<file path="config.mk">
export PLATFORM = asap7
export DESIGN_NAME = lcd_sync_rx
export DESIGN_NICKNAME = d
export VERILOG_FILES = /design/src/rtl/lcd_pkg.sv /design/src/rtl/edge_det.sv /design/src/rtl/lcd_sync_rx.sv
export SDC_FILE = /design/constraint.sdc
export NUM_CORES = 1
export LEC_CHECK = 0
export BUFFER_PORTS_ARGS = -buffer_cell BUFx2_ASAP7_75t_R
export CAP_MARGIN = 20
export CORE_MARGIN = 1.2
export CORE_UTILIZATION = 60
export CORNER = TC
export DETAILED_ROUTE_END_ITERATION = 12
export PLACE_DENSITY_LB_ADDON = 0.12
export SLEW_MARGIN = 20
export SYNTH_ARGS = -nofsm -noshare
export SYNTH_HDL_FRONTEND = slang
export SYNTH_SLANG_ARGS = --single-unit
</file>
<file path="constraint.sdc">
# times in ps, capacitances in fF
create_clock -name CLK -period 370 [get_ports CLK]
set_clock_uncertainty 20 [all_clocks]
set_input_delay 37 -clock CLK [delete_from_list [all_inputs] [get_ports CLK]]
set_output_delay 37 -clock CLK [all_outputs]
set_load 2 [all_outputs]
</file>
<file path="src/rtl/lcd_pkg.sv">
// lcd_pkg: timing defaults shared by the lcd_sync generator and lcd_sync_rx,
// plus the receiver lock FSM state type.
// Ports: none (package).
package lcd_pkg;

  localparam int H_ACTIVE_DEF = 800;   // active pixels per line
  localparam int H_TOTAL_DEF  = 1056;  // pixel ticks per line
  localparam int V_ACTIVE_DEF = 480;   // active lines per frame
  localparam int V_TOTAL_DEF  = 525;   // lines per frame

  typedef enum logic [1:0] {
    SEARCH  = 2'd0,
    MEASURE = 2'd1,
    LOCKED  = 2'd2
  } rx_state_t;

endpackage

</file>
<file path="src/rtl/edge_det.sv">
// edge_det: one input register stage plus one enabled delay stage; reports
// rise/fall between them, qualified by en.
// Ports: clk, rst (async high), en (delay-stage enable), d -> rise, fall.
module edge_det (
  input  logic clk,
  input  logic rst,
  input  logic en,
  input  logic d,
  output logic rise,
  output logic fall
);

  logic smp;
  logic dly;

  always_ff @(posedge clk or posedge rst) begin
    if (rst) begin
      smp <= 1'b0;
      dly <= 1'b0;
    end else begin
      smp <= d;
      // The delay stage only advances when enabled, so edges are measured
      // between successive enabled samples rather than successive clocks.
      if (en) dly <= smp;
    end
  end

  assign rise = en &  smp & ~dly;
  assign fall = en & ~smp &  dly;

endmodule

</file>
<file path="src/rtl/lcd_sync_rx.sv">
// lcd_sync_rx: receiving end of the lcd_sync interface. Recovers fila/columna
// from NCLK/HD/VD/DEN, measures line/frame length, reports lock and errors.
// Ports: CLK, RST (async high), NCLK/HD/VD/DEN in; pixel_valid, fila, columna,
// line_start, frame_start, h_meas, v_meas, lock, err_h, err_v out.
module lcd_sync_rx
  import lcd_pkg::*;
#(
  parameter int H_ACTIVE = H_ACTIVE_DEF,
  parameter int H_TOTAL  = H_TOTAL_DEF,
  parameter int V_ACTIVE = V_ACTIVE_DEF,
  parameter int V_TOTAL  = V_TOTAL_DEF
) (
  input  logic        CLK,
  input  logic        RST,
  input  logic        NCLK,
  input  logic        HD,
  input  logic        VD,
  input  logic        DEN,
  output logic        pixel_valid,
  output logic [9:0]  fila,
  output logic [10:0] columna,
  output logic        line_start,
  output logic        frame_start,
  output logic [10:0] h_meas,
  output logic [9:0]  v_meas,
  output logic        lock,
  output logic        err_h,
  output logic        err_v
);

  localparam logic [11:0] H_TOTAL_W = 12'(H_TOTAL);
  localparam logic [10:0] V_TOTAL_W = 11'(V_TOTAL);
  localparam logic [10:0] COL_MAX   = 11'(H_ACTIVE - 1);
  localparam logic [9:0]  ROW_MAX   = 10'(V_ACTIVE - 1);

  logic        pix_tick, hd_fall, vd_fall;
  logic        nclk_fall_unused, hd_rise_unused, vd_rise_unused;
  logic        den_smp;
  logic        tick, hf, vf, de;
  logic [10:0] hcnt, col_cnt;
  logic [9:0]  vcnt, row_cnt;
  logic        col_full, line_den, herr_seen;
  logic [11:0] h_next;
  logic [10:0] v_next;
  logic        active, err_h_now, err_v_now;
  rx_state_t   state, state_nx;

  edge_det u_nclk (.clk(CLK), .rst(RST), .en(1'b1),     .d(NCLK),
                   .rise(pix_tick),       .fall(nclk_fall_unused));
  edge_det u_hd   (.clk(CLK), .rst(RST), .en(pix_tick), .d(HD),
                   .rise(hd_rise_unused), .fall(hd_fall));
  edge_det u_vd   (.clk(CLK), .rst(RST), .en(pix_tick), .d(VD),
                   .rise(vd_rise_unused), .fall(vd_fall));

  // Second pipeline stage: registering the tick-qualified events puts the
  // output pulses exactly two CLK edges after NCLK is first sampled high.
  always_ff @(posedge CLK or posedge RST) begin
    if (RST) begin
      den_smp <= 1'b0;
      tick    <= 1'b0;
      hf      <= 1'b0;
      vf      <= 1'b0;
      de      <= 1'b0;
    end else begin
      den_smp <= DEN;
      tick    <= pix_tick;
      hf      <= hd_fall;
      vf      <= vd_fall;
      de      <= pix_tick & den_smp;
    end
  end

  assign h_next    = {1'b0, hcnt} + 12'd1;
  assign v_next    = {1'b0, vcnt} + 11'd1;
  assign active    = (state != SEARCH);
  // col_full marks that the last legal column was already emitted this line.
  assign err_h_now = active & ((hf & (h_next != H_TOTAL_W)) | (de & col_full));
  assign err_v_now = active & vf & (v_next != V_TOTAL_W);

  always_ff @(posedge CLK or posedge RST) begin
    if (RST) begin
      pixel_valid <= 1'b0;
      fila        <= '0;
      columna     <= '0;
      line_start  <= 1'b0;
      frame_start <= 1'b0;
      h_meas      <= '0;
      v_meas      <= '0;
      err_h       <= 1'b0;
      err_v       <= 1'b0;
      hcnt        <= '0;
      vcnt        <= '0;
      col_cnt     <= '0;
      row_cnt     <= '0;
      col_full    <= 1'b0;
      line_den    <= 1'b0;
      herr_seen   <= 1'b0;
    end else begin
      pixel_valid <= 1'b0;
      line_start  <= hf;
      frame_start <= vf;
      err_h       <= err_h_now;
      err_v       <= err_v_now;

      if (tick && hcnt != 11'h7FF) hcnt <= hcnt + 11'd1;
      if (hf) columna <= '0;
      if (vf) fila    <= '0;

      // Pixel reports the coordinates before this tick's increment.
      if (de) begin
        line_den    <= 1'b1;
        pixel_valid <= active;
        if (active) begin
          fila    <= row_cnt;
          columna <= col_cnt;
        end
        if (col_cnt == COL_MAX) col_full <= 1'b1;
        else                    col_cnt  <= col_cnt + 11'd1;
      end

      if (hf) begin
        h_meas   <= h_next[11] ? 11'h7FF : h_next[10:0];
        hcnt     <= '0;
        col_cnt  <= '0;
        col_full <= 1'b0;
        line_den <= 1'b0;
        if (line_den && row_cnt != ROW_MAX) row_cnt <= row_cnt + 10'd1;
        if (vcnt != 10'h3FF) vcnt <= vcnt + 10'd1;
      end

      // Placed after the HD handling so a coincident VD fall wins.
      if (vf) begin
        v_meas  <= v_next[10] ? 10'h3FF : v_next[9:0];
        vcnt    <= '0;
        row_cnt <= '0;
      end

      if (vf)             herr_seen <= 1'b0;
      else if (err_h_now) herr_seen <= 1'b1;
    end
  end

  always_ff @(posedge CLK or posedge RST) begin
    if (RST) state <= SEARCH;
    else     state <= state_nx;
  end

  always_comb begin
    state_nx = state;
    case (state)
      SEARCH:  if (vf) state_nx = MEASURE;
      MEASURE: if (vf && !err_v_now && !err_h_now && !herr_seen) state_nx = LOCKED;
      LOCKED:  if (err_h_now || err_v_now) state_nx = MEASURE;
      default: state_nx = SEARCH;
    endcase
  end

  always_comb begin
    lock = (state == LOCKED);
  end

endmodule

</file>
==> results of run 1 <==
power groups by stage:
stage	registers (W)	logic (W)	clock network, W
after floorplan	0.000351	0.000158	0
after global placement	0.000345	0.000221	0
after global routing	0.000341	0.000240	0.000206
after detailed placement	0.000346	0.000224	0
after CTS	0.000338	0.000227	0.000196
final	0.000338	0.000226	0.000194
through the flow:
| stage | worst slack [ps] | utilization [%] | power [W] | area (um^2) | cells |
|---|---|---|---|---|---|
| finish | 28.2 | 73.8 | 0.000757 | 87.8 | 736 |
| global route | 15.2 | 73.8 | 0.000787 | 87.8 | 736 |
| CTS | 30.0 | 73.8 | 0.000761 | 87.8 | 736 |
| detailed placement | 33.6 | 71.1 | 0.000570 | 84.6 | 702 |
| global placement | 39.0 | 71.1 | 0.000566 | 84.6 | 702 |
| floorplan | 26.6 | - | 0.000510 | 78.6 | 574 |
cell type report:
type | instances | share of cell area [%]
Multi-Input combinational cell | 267 | 32.8
Clock inverter | 3 | 0.282
Tie cell | 105 | 5.23
Timing Repair Buffer | 94 | 8.32
Sequential cell | 105 | 45.3
Clock buffer | 13 | 1.88
Inverter | 69 | 3.47
Tap cell | 80 | 2.66
worst max-delay path, cell delays in order (launching register included):
cell,delay (ps)
DFFASRHQNx1,77
OR5x1,61
OR3x1,44
OR3x1,49
OR2x2,34
NAND2x1,10
OA211x2,28
synth_stat cells, drive strengths merged:
| cell type | n | share of area, % |
|---|---|---|
| DFFASRHQN | 105 | 54 |
| INV | 69 | 4.1 |
| OR3 | 37 | 4.4 |
| OAI21 | 32 | 5.0 |
| BUF | 28 | 3.1 |
| NAND2 | 22 | 2.6 |
| AND3 | 20 | 2.4 |
| NOR2 | 19 | 2.2 |
| AOI22 | 18 | 3.5 |
| XNOR2 | 18 | 3.9 |
| AND2 | 16 | 1.9 |
| OR2 | 13 | 1.6 |
| AO21 | 12 | 1.5 |
| OA21 | 12 | 1.7 |
| OA211 | 10 | 1.6 |
| OR4 | 7 | 0.99 |
| XOR2 | 7 | 1.5 |
| OR5 | 6 | 0.95 |
| OAI22 | 5 | 0.99 |
| AOI21 | 4 | 0.63 |
| NOR3 | 4 | 0.87 |
| AND4 | 3 | 0.41 |
| AND5 | 1 | 0.16 |
| AOI211 | 1 | 0.24 |
| TIEHI | 1 | 0.059 |
how the worst max path moves through the flow:
stage	startpoint	to	slack (ps)	cells after the start
2_1_floorplan	hcnt[1]	hcnt[7]	27	8
3_3_place_gp	hcnt[2]	hcnt[7]	39	6
3_5_place_dp	col_cnt[3]	col_cnt[9]	34	6
4_1_cts	hcnt[2]	hcnt[1]	30	6
5_1_grt	hf	hcnt[5]	15	5
6_report	col_cnt[3]	col_cnt[9]	28	6
registers in the layout (all words and copies together), names as in the netlist, 2 cells and up:
name     flops
state        2
columna     11
row_cnt     10
fila        10
hcnt        11
vcnt        10
h_meas      11
v_meas      10
col_cnt     11
kinds of logic after synthesis:
kind of cell	count (synthesis)	synth area share, %
AND/OR/NAND/NOR	148	18.4
other	1	0.0591
buffers and inverters	97	7.19
flip-flops	105	53.8
AO/OA/AOI/OAI	94	15.1
XOR/XNOR	25	5.42
metal layers:
layer | GRT usage, % | share of wire [%]
M3 | 18.0 | 53
M5 | 2.25 | 2.7
M6 | 0 | 0
M4 | 3.26 | 8.8
M2 | 18.1 | 35
M7 | 0 | 0
what timing repair did:
action,CTS,global route
gates resized for setup,0,0
hold buffers,18,0
endpoints found under the hold margin,54,0
==> metrics.txt, run 1 <==
gp weighted congestion 0.521; final wirelength 1180 um; Hold WS 10.4 ps; YS warnings 1; Critical Path End Type flop; Cell Pwr Density 8620 nW/um^2; most frequent cells in the layout 105 x DFFASRHQNx1, 105 x TIEHIx1, 71 x BUFx2; Slew Limit Fails 0; iteration count of the initial detailed-routing pass 3; Final Hold Fails 0; fin nets 657; synthesized instance count 470; Reg power frac 44.6%; WP data required 400 ps; wire length on M3 628 um; post-synth cell types 30; H-tree depth 3; Syn Area/Cell 0.157 um^2; internal power 0.000495 W; clk sinks 105; gr usage total 8.48%; part of the cycle the worst path needs 92.4%; r2r worst-path depth 6; CP startpoint kind flop; TritonCTS clock tree built; worst-case clock buffer depth 2; ANT cells 0; post-synthesis sequential area ratio 53.8%; hpwl dp 847 um; FMAX 2930 MHz; switch share 34.7%; hold crit path type input port to async pin; Area Overhead vs Synth 18.7%; CTS clock-pin slew for the worst setup and hold paths 29 ps; filler instances 597; switching power 0.000262 W; DRT M2 WL 412 um; post-DR vias/cell 6.42; max-cap viol count 0; combinational share of power 29.8%; actual slew at the worst max-slew pin 153 ps; routed len/inst 1.60 um; WL M4 103 um; Root Driver BUFx4; post-route antenna net violation count 0; area taken by multi-input logic gates 28.8 um^2; post-layout minimum cycle time 342 ps; Yosys reg bits 105; Worst-Skew Late Latency 67 ps; Core Footprint 119 um^2; # rows 40; global route overflow 0; maximum fanout along the worst path 6; Die Ht 13.5 um; die area 182 um^2; final setup fails 0; post-CTS setup buffers 0; IO buf count 53; Starting Density 62.2%; vias in the first global route 4533; r2r startpoint col_cnt[3]; critical path class flop to flop; drc violations 0; RSZ-0062 raised after global routing false; largest net degree at the start of global routing 56; clock share of power 25.6%; Die X 13.5 um; leak pwr 61.8 nW; register area 39.8 um^2; DR iter-0 viols 116; status complete, no violations; Cell Area, Synth 74.0 um^2; Critical Path AT 371 ps; global-route wire length before repair 2050 um; CTS Buf Count 9; vias 4724; Slew Limit Headroom 52.1%; fraction of layout cells with a size suffix above 1 29.0%; R2R setup slack 28 ps; peak supply drop 0.00665 V; I/O pins 54; Setup TNS 0 ps; Crit Reg-Reg Endpoint col_cnt[9]
(Power assumes the default switching activity.)
==> inputs of run 2 (changes only) <==
--- a/config.mk
+++ b/config.mk
@@ -5,9 +5,10 @@
 export SDC_FILE = /design/constraint.sdc
 export NUM_CORES = 1
 export LEC_CHECK = 0
+export ABC_AREA = 1
 export BUFFER_PORTS_ARGS = -buffer_cell BUFx2_ASAP7_75t_R
 export CAP_MARGIN = 20
-export CORE_MARGIN = 1.2
+export CORE_MARGIN = 2.5
 export CORE_UTILIZATION = 60
 export CORNER = TC
 export DETAILED_ROUTE_END_ITERATION = 12
==> run 2 against run 1 <==
Compared with the run above:
- final cell count increased by 6.0%
- non-clock buffer count down 12
- largest power group unchanged
- synthesized cell count rose by 9.1%
- wire length increased by 18%
- synthesized area is 2.4% higher
==> metrics.txt, run 2 <==
I/O pins 54; post-synth top area share 52.5%; most common cell after layout, fill and taps aside INVx1; Root Driver BUFx4; YS warnings 1; largest net degree at the start of global routing 51; CP startpoint kind flop; r2r startpoint vcnt[1]; clk sinks 105; H-tree depth 3; wire length on M3 744 um; drc violations 0; WL M4 145 um; Area Overhead vs Synth 18.8%; filler instances 630; global-route wire length before repair 2280 um; ANT cells 0; # rows 40; die area 264 um^2; Final Hold Fails 0; Critical Path End Type flop; Slew Limit Fails 0; worst-case clock buffer depth 2; Synth area leaders DFFASRHQNx1 52%, INVx1 6.3%, AO21x1 5.3%; max-cap viol count 0; hold_buf cts 18; final setup fails 0; WP data required 401 ps; post-DR vias/cell 6.36; Core Footprint 121 um^2; Syn Area/Cell 0.148 um^2; Die Ht 16.2 um; Post-synth top cells 109 x INVx1, 105 x DFFASRHQNx1, 46 x AO21x1, 40 x AND3x1, 34 x NOR2x1; DRT M2 WL 473 um; post-route antenna net violation count 0; post-synth cell types 37; iteration count of the initial detailed-routing pass 3; Slew Limit Headroom 51.1%; most frequent cells in the layout 108 x INVx1, 105 x DFFASRHQNx1, 105 x TIEHIx1; gp weighted congestion 0.535; global route overflow 0; DR iter-0 viols 201; CTS clock-pin slew for the worst setup and hold paths 33 ps; vias in the first global route 4567; Setup TNS 0 ps; Synth area leader DFFASRHQNx1; Die X 16.2 um; min-delay src DEN; # resized after CTS 0; critical path class flop to flop; vias 4957; Worst Setup SP vcnt[1]; Yosys reg bits 105; RSZ-0062 raised after global routing false; Cell Pwr Density 7450 nW/um^2; post-CTS setup buffers 0; CTS Buf Count 9; actual slew at the worst max-slew pin 156 ps; leak pwr 63.5 nW; part of the cycle the worst path needs 96.0%; Synth async-reset ratio 100%; IO buf count 53; synthesized instance count 513; gr usage total 6.54%; count leader, synth INVx1; Critical Path AT 386 ps; FMAX 2820 MHz; Cell Area, Synth 75.8 um^2; Post-synth top flop DFFASRHQNx1; hpwl dp 1010 um; fin nets 701; maximum fanout along the worst path 10; Layout Utilization 74.6%; Starting Density 62.8%; hold crit path type input port to flop; routed len/inst 1.78 um; status complete, no violations; final worst slack 14.9 ps; DP Worst Slack 23.8 ps; Worst-Skew Late Latency 69 ps; post-synthesis sequential area ratio 52.5%; peak supply drop 0.00544 V; TritonCTS clock tree built; post-layout minimum cycle time 355 ps; R2R setup slack 15 ps; fraction of layout cells with a size suffix above 1 24.1%; final wirelength 1390 um
[run 2: layout make-up]
class / count / area [um^2] / share of cell area (%)
flip-flops and latches: 105 / 39.8 / 44.2
multi-input cells: 281 / 29.9 / 33.2
repair buffers: 82 / 6.25 / 6.94
inverters: 111 / 4.94 / 5.49
tie cells: 105 / 4.59 / 5.10
well taps: 80 / 2.33 / 2.59
clock buffers: 11 / 1.33 / 1.47
clock inverters: 5 / 0.948 / 1.05
[run 2: through the flow]
step | power, W | hold WS, ps | cell area (um^2) | instances
floorplan | 0.000440 | 6.62 | 80.4 | 617
global placement | 0.000478 | 22.4 | 86.5 | 746
detailed placement | 0.000482 | 22.5 | 86.5 | 746
CTS | 0.000674 | 8.56 | 90.1 | 780
global route | 0.000696 | 9.03 | 90.1 | 780
finish | 0.000672 | 11.5 | 90.1 | 780
[run 2: final timing paths]
check / end / cells past startpoint
max reg2reg: vcnt[7] / 7
min: den_smp / 5
max: vcnt[7] / 7
min reg2reg: u_nclk.dly / 1
max in group asynchronous: hf / 5
min in group asynchronous: columna[5] / 4
[run 2: logic make-up after synthesis]
family / share of synthesized area [%]
simple gates: 19.0
buf+inv: 8.00
compound gates: 17.3
flops: 52.5
xor+xnor: 3.17
other cells: 0.0577
[run 2: layer usage]
layer / track usage [%] / part of all wire [%] / vias up
M1: - / - / 1890
M5: 1.01 / 1.7 / 0
M2: 13.7 / 34 / 2750
M4: 2.72 / 10 / 40
M7: 0 / 0 / -
M3: 14.2 / 54 / 277
M6: 0 / 0 / 0
[run 2: critical path: stages, from the launching register on]
cell	delay [ps]
DFFASRHQNx1	83
NOR2x2	25
AND3x4	34
AND3x1	41
AND2x4	34
NOR2x2	23
NOR2x1	44
AO21x1	30
[run 2: power breakdown]
part / leakage [nW] / total, W / switching [W] / internal, W
sequential: 16.0 / 0.000299 / 0.0000270 / 0.000272
clock: 2.34 / 0.000196 / 0.000120 / 0.0000757
combinational: 45.2 / 0.000177 / 0.0000998 / 0.0000772
==> inputs of run 3 (changes only) <==
--- a/config.mk
+++ b/config.mk
@@ -8,11 +8,13 @@
 export ABC_AREA = 1
 export BUFFER_PORTS_ARGS = -buffer_cell BUFx2_ASAP7_75t_R
 export CAP_MARGIN = 20
+export CORE_ASPECT_RATIO = 0.6
 export CORE_MARGIN = 2.5
-export CORE_UTILIZATION = 60
+export CORE_UTILIZATION = 45
 export CORNER = TC
 export DETAILED_ROUTE_END_ITERATION = 12
 export PLACE_DENSITY_LB_ADDON = 0.12
+export SETUP_SLACK_MARGIN = 10.0
 export SLEW_MARGIN = 20
 export SYNTH_ARGS = -nofsm -noshare
 export SYNTH_HDL_FRONTEND = slang
==> run 3 against run 2 <==
Compared with the run above:
- utilization decreased by 19 points
- via count about the same
- sequential power hardly changed
- setup slack improved by 12 ps
- critical endpoint is now vcnt[5]
- worst hold slack got worse by 0.85 ps
- design area is 0.32% lower
- non-clock buffer count increased by 5
- power down 1.2%
- clock-buffer cell count fell by 1
- clock power decreased by 5%
==> metrics.txt, run 3 (same netlist as run 2, synthesis figures left out) <==
wire length on M3 642 um; Reg power frac 45.0%; # rows 36; r2r startpoint vcnt[1]; worst-case clock buffer depth 2; internal power 0.000416 W; area taken by multi-input logic gates 30.0 um^2; Root Driver BUFx4; WP data required 400 ps; global-route wire length before repair 2320 um; switching power 0.000247 W; IO buf count 53; fin nets 706; part of the cycle the worst path needs 92.6%; I/O pins 54; largest net degree at the start of global routing 39; combinational share of power 26.9%; Critical Path End Type flop; H-tree depth 3; RSZ-0062 raised after global routing false; post-DR vias/cell 6.37; Cell Pwr Density 7390 nW/um^2; TritonCTS clock tree built; Hold WS 10.6 ps; Worst-Skew Late Latency 68 ps; post-route antenna net violation count 0; r2r worst-path depth 7; DP Worst Slack 20.8 ps; gp weighted congestion 0.523; Final Hold Fails 0; CP startpoint kind flop; most common cell after layout, fill and taps aside INVx1; filler instances 849; max-cap viol count 0; peak supply drop 0.00293 V; maximum fanout along the worst path 10; register area 39.8 um^2; clk sinks 105; hold crit path type input port to flop; Core Footprint 162 um^2; top sig layer M5; vias in the first global route 4560; CTS clock-pin slew for the worst setup and hold paths 33 ps; Die X 21.8 um; R2R setup slack 27 ps; gr usage total 5.36%; vias 4953; FMAX 2920 MHz; final worst slack 27.3 ps; Die Ht 15.1 um; Hold Path End den_smp; Setup TNS 0 ps; leak pwr 64.1 nW; min-delay src DEN; post-layout minimum cycle time 343 ps; worst hold path stage count 5; drc violations 0; Crit Reg-Reg Endpoint vcnt[5]; CTS Buf Count 9; routed len/inst 1.84 um; ANT cells 0; die area 328 um^2; Critical Path AT 372 ps; Slew Limit Headroom 56.2%; DR iter-0 viols 135; final wirelength 1430 um; DRT M2 WL 613 um; Slew Limit Fails 0; critical path class flop to flop; fraction of layout cells with a size suffix above 1 24.8%; switch share 37.3%; most frequent cells in the layout 108 x INVx1, 105 x DFFASRHQNx1, 105 x TIEHIx1; iteration count of the initial detailed-routing pass 4; WL M4 142 um; hpwl dp 1090 um; Starting Density 46.7%; final setup fails 0; clock share of power 28.0%; actual slew at the worst max-slew pin 140 ps; global route overflow 0; status complete, no violations; Area Overhead vs Synth 18.5%; Overall Power 0.000664 W
## run 3: changes by cell type in the layout (fill, tap and decap cells not counted)
cell / delta
BUFx3: +4
INVx4: -2
INVx5: +2
INVx6: +2
BUFx10: -1
BUFx2: +1
CKINVDCx5p33: -1
CKINVDCx6p67: -1
INVx3: +1
NOR2x1: -1
NOR2x2: +1
## run 3: how the worst max path moves through the flow
stage            start    endpoint  slack [ps]  cells past startpoint
3_5_place_dp   vcnt[1]     vcnt[5]          21                      7
3_3_place_gp   vcnt[1]     vcnt[1]          30                      7
4_1_cts        vcnt[1]     vcnt[5]          16                      7
6_report       vcnt[1]     vcnt[5]          27                      7
2_1_floorplan      RST  col_cnt[0]          34                      1
5_1_grt        hcnt[1]    state[0]          10                     12
## run 3: power groups by stage
| stage | Clock [W] | Sequential [W] | Combinational (W) |
|---|---|---|---|
| CTS | 0.000190 | 0.000299 | 0.000181 |
| global route | 0.000200 | 0.000301 | 0.000191 |
| global placement | 0 | 0.000307 | 0.000176 |
| detailed placement | 0 | 0.000307 | 0.000177 |
| finish | 0.000186 | 0.000299 | 0.000179 |
| floorplan | 0 | 0.000305 | 0.000135 |
## run 3: layout make-up
class,count,share of cell area [%]
tie cells,105,5.11
repair buffers,87,7.44
clock buffers,10,1.25
clock inverters,6,0.682
inverters,111,5.50
multi-input cells,281,33.4
well taps,72,2.34
flip-flops and latches,105,44.3
## run 3: per-stage QoR
stage	util, %	instance area (um^2)	cells
6_report	55.4	89.8	777
3_3_place_gp	53.4	86.6	742
3_5_place_dp	53.4	86.6	742
2_1_floorplan	-	80.4	617
4_1_cts	55.3	89.7	776
5_1_grt	55.4	89.8	777
## run 3: metal layers
layer / track usage [%] / vias up
M1: - / 1900
M2: 12.8 / 2776
M3: 9.86 / 233
M4: 2.47 / 44
M5: 1.05 / 0
M6: 0 / 0
M7: 0 / -
## run 3: timing repair
action	CTS	global route
endpoints found under the setup margin	0	9
hold endpoints to repair	39	3
gates resized for setup	0	1
setup buffers	0	0
hold buffers	18	1
## run 3: critical path, stage by stage, from the launching register on
cell         delay, ps
DFFASRHQNx1         83
NOR2x2              24
AND3x4              34
AND3x1              42
AND2x4              35
NOR2x2              26
NOR2x2              31
AO21x1              26
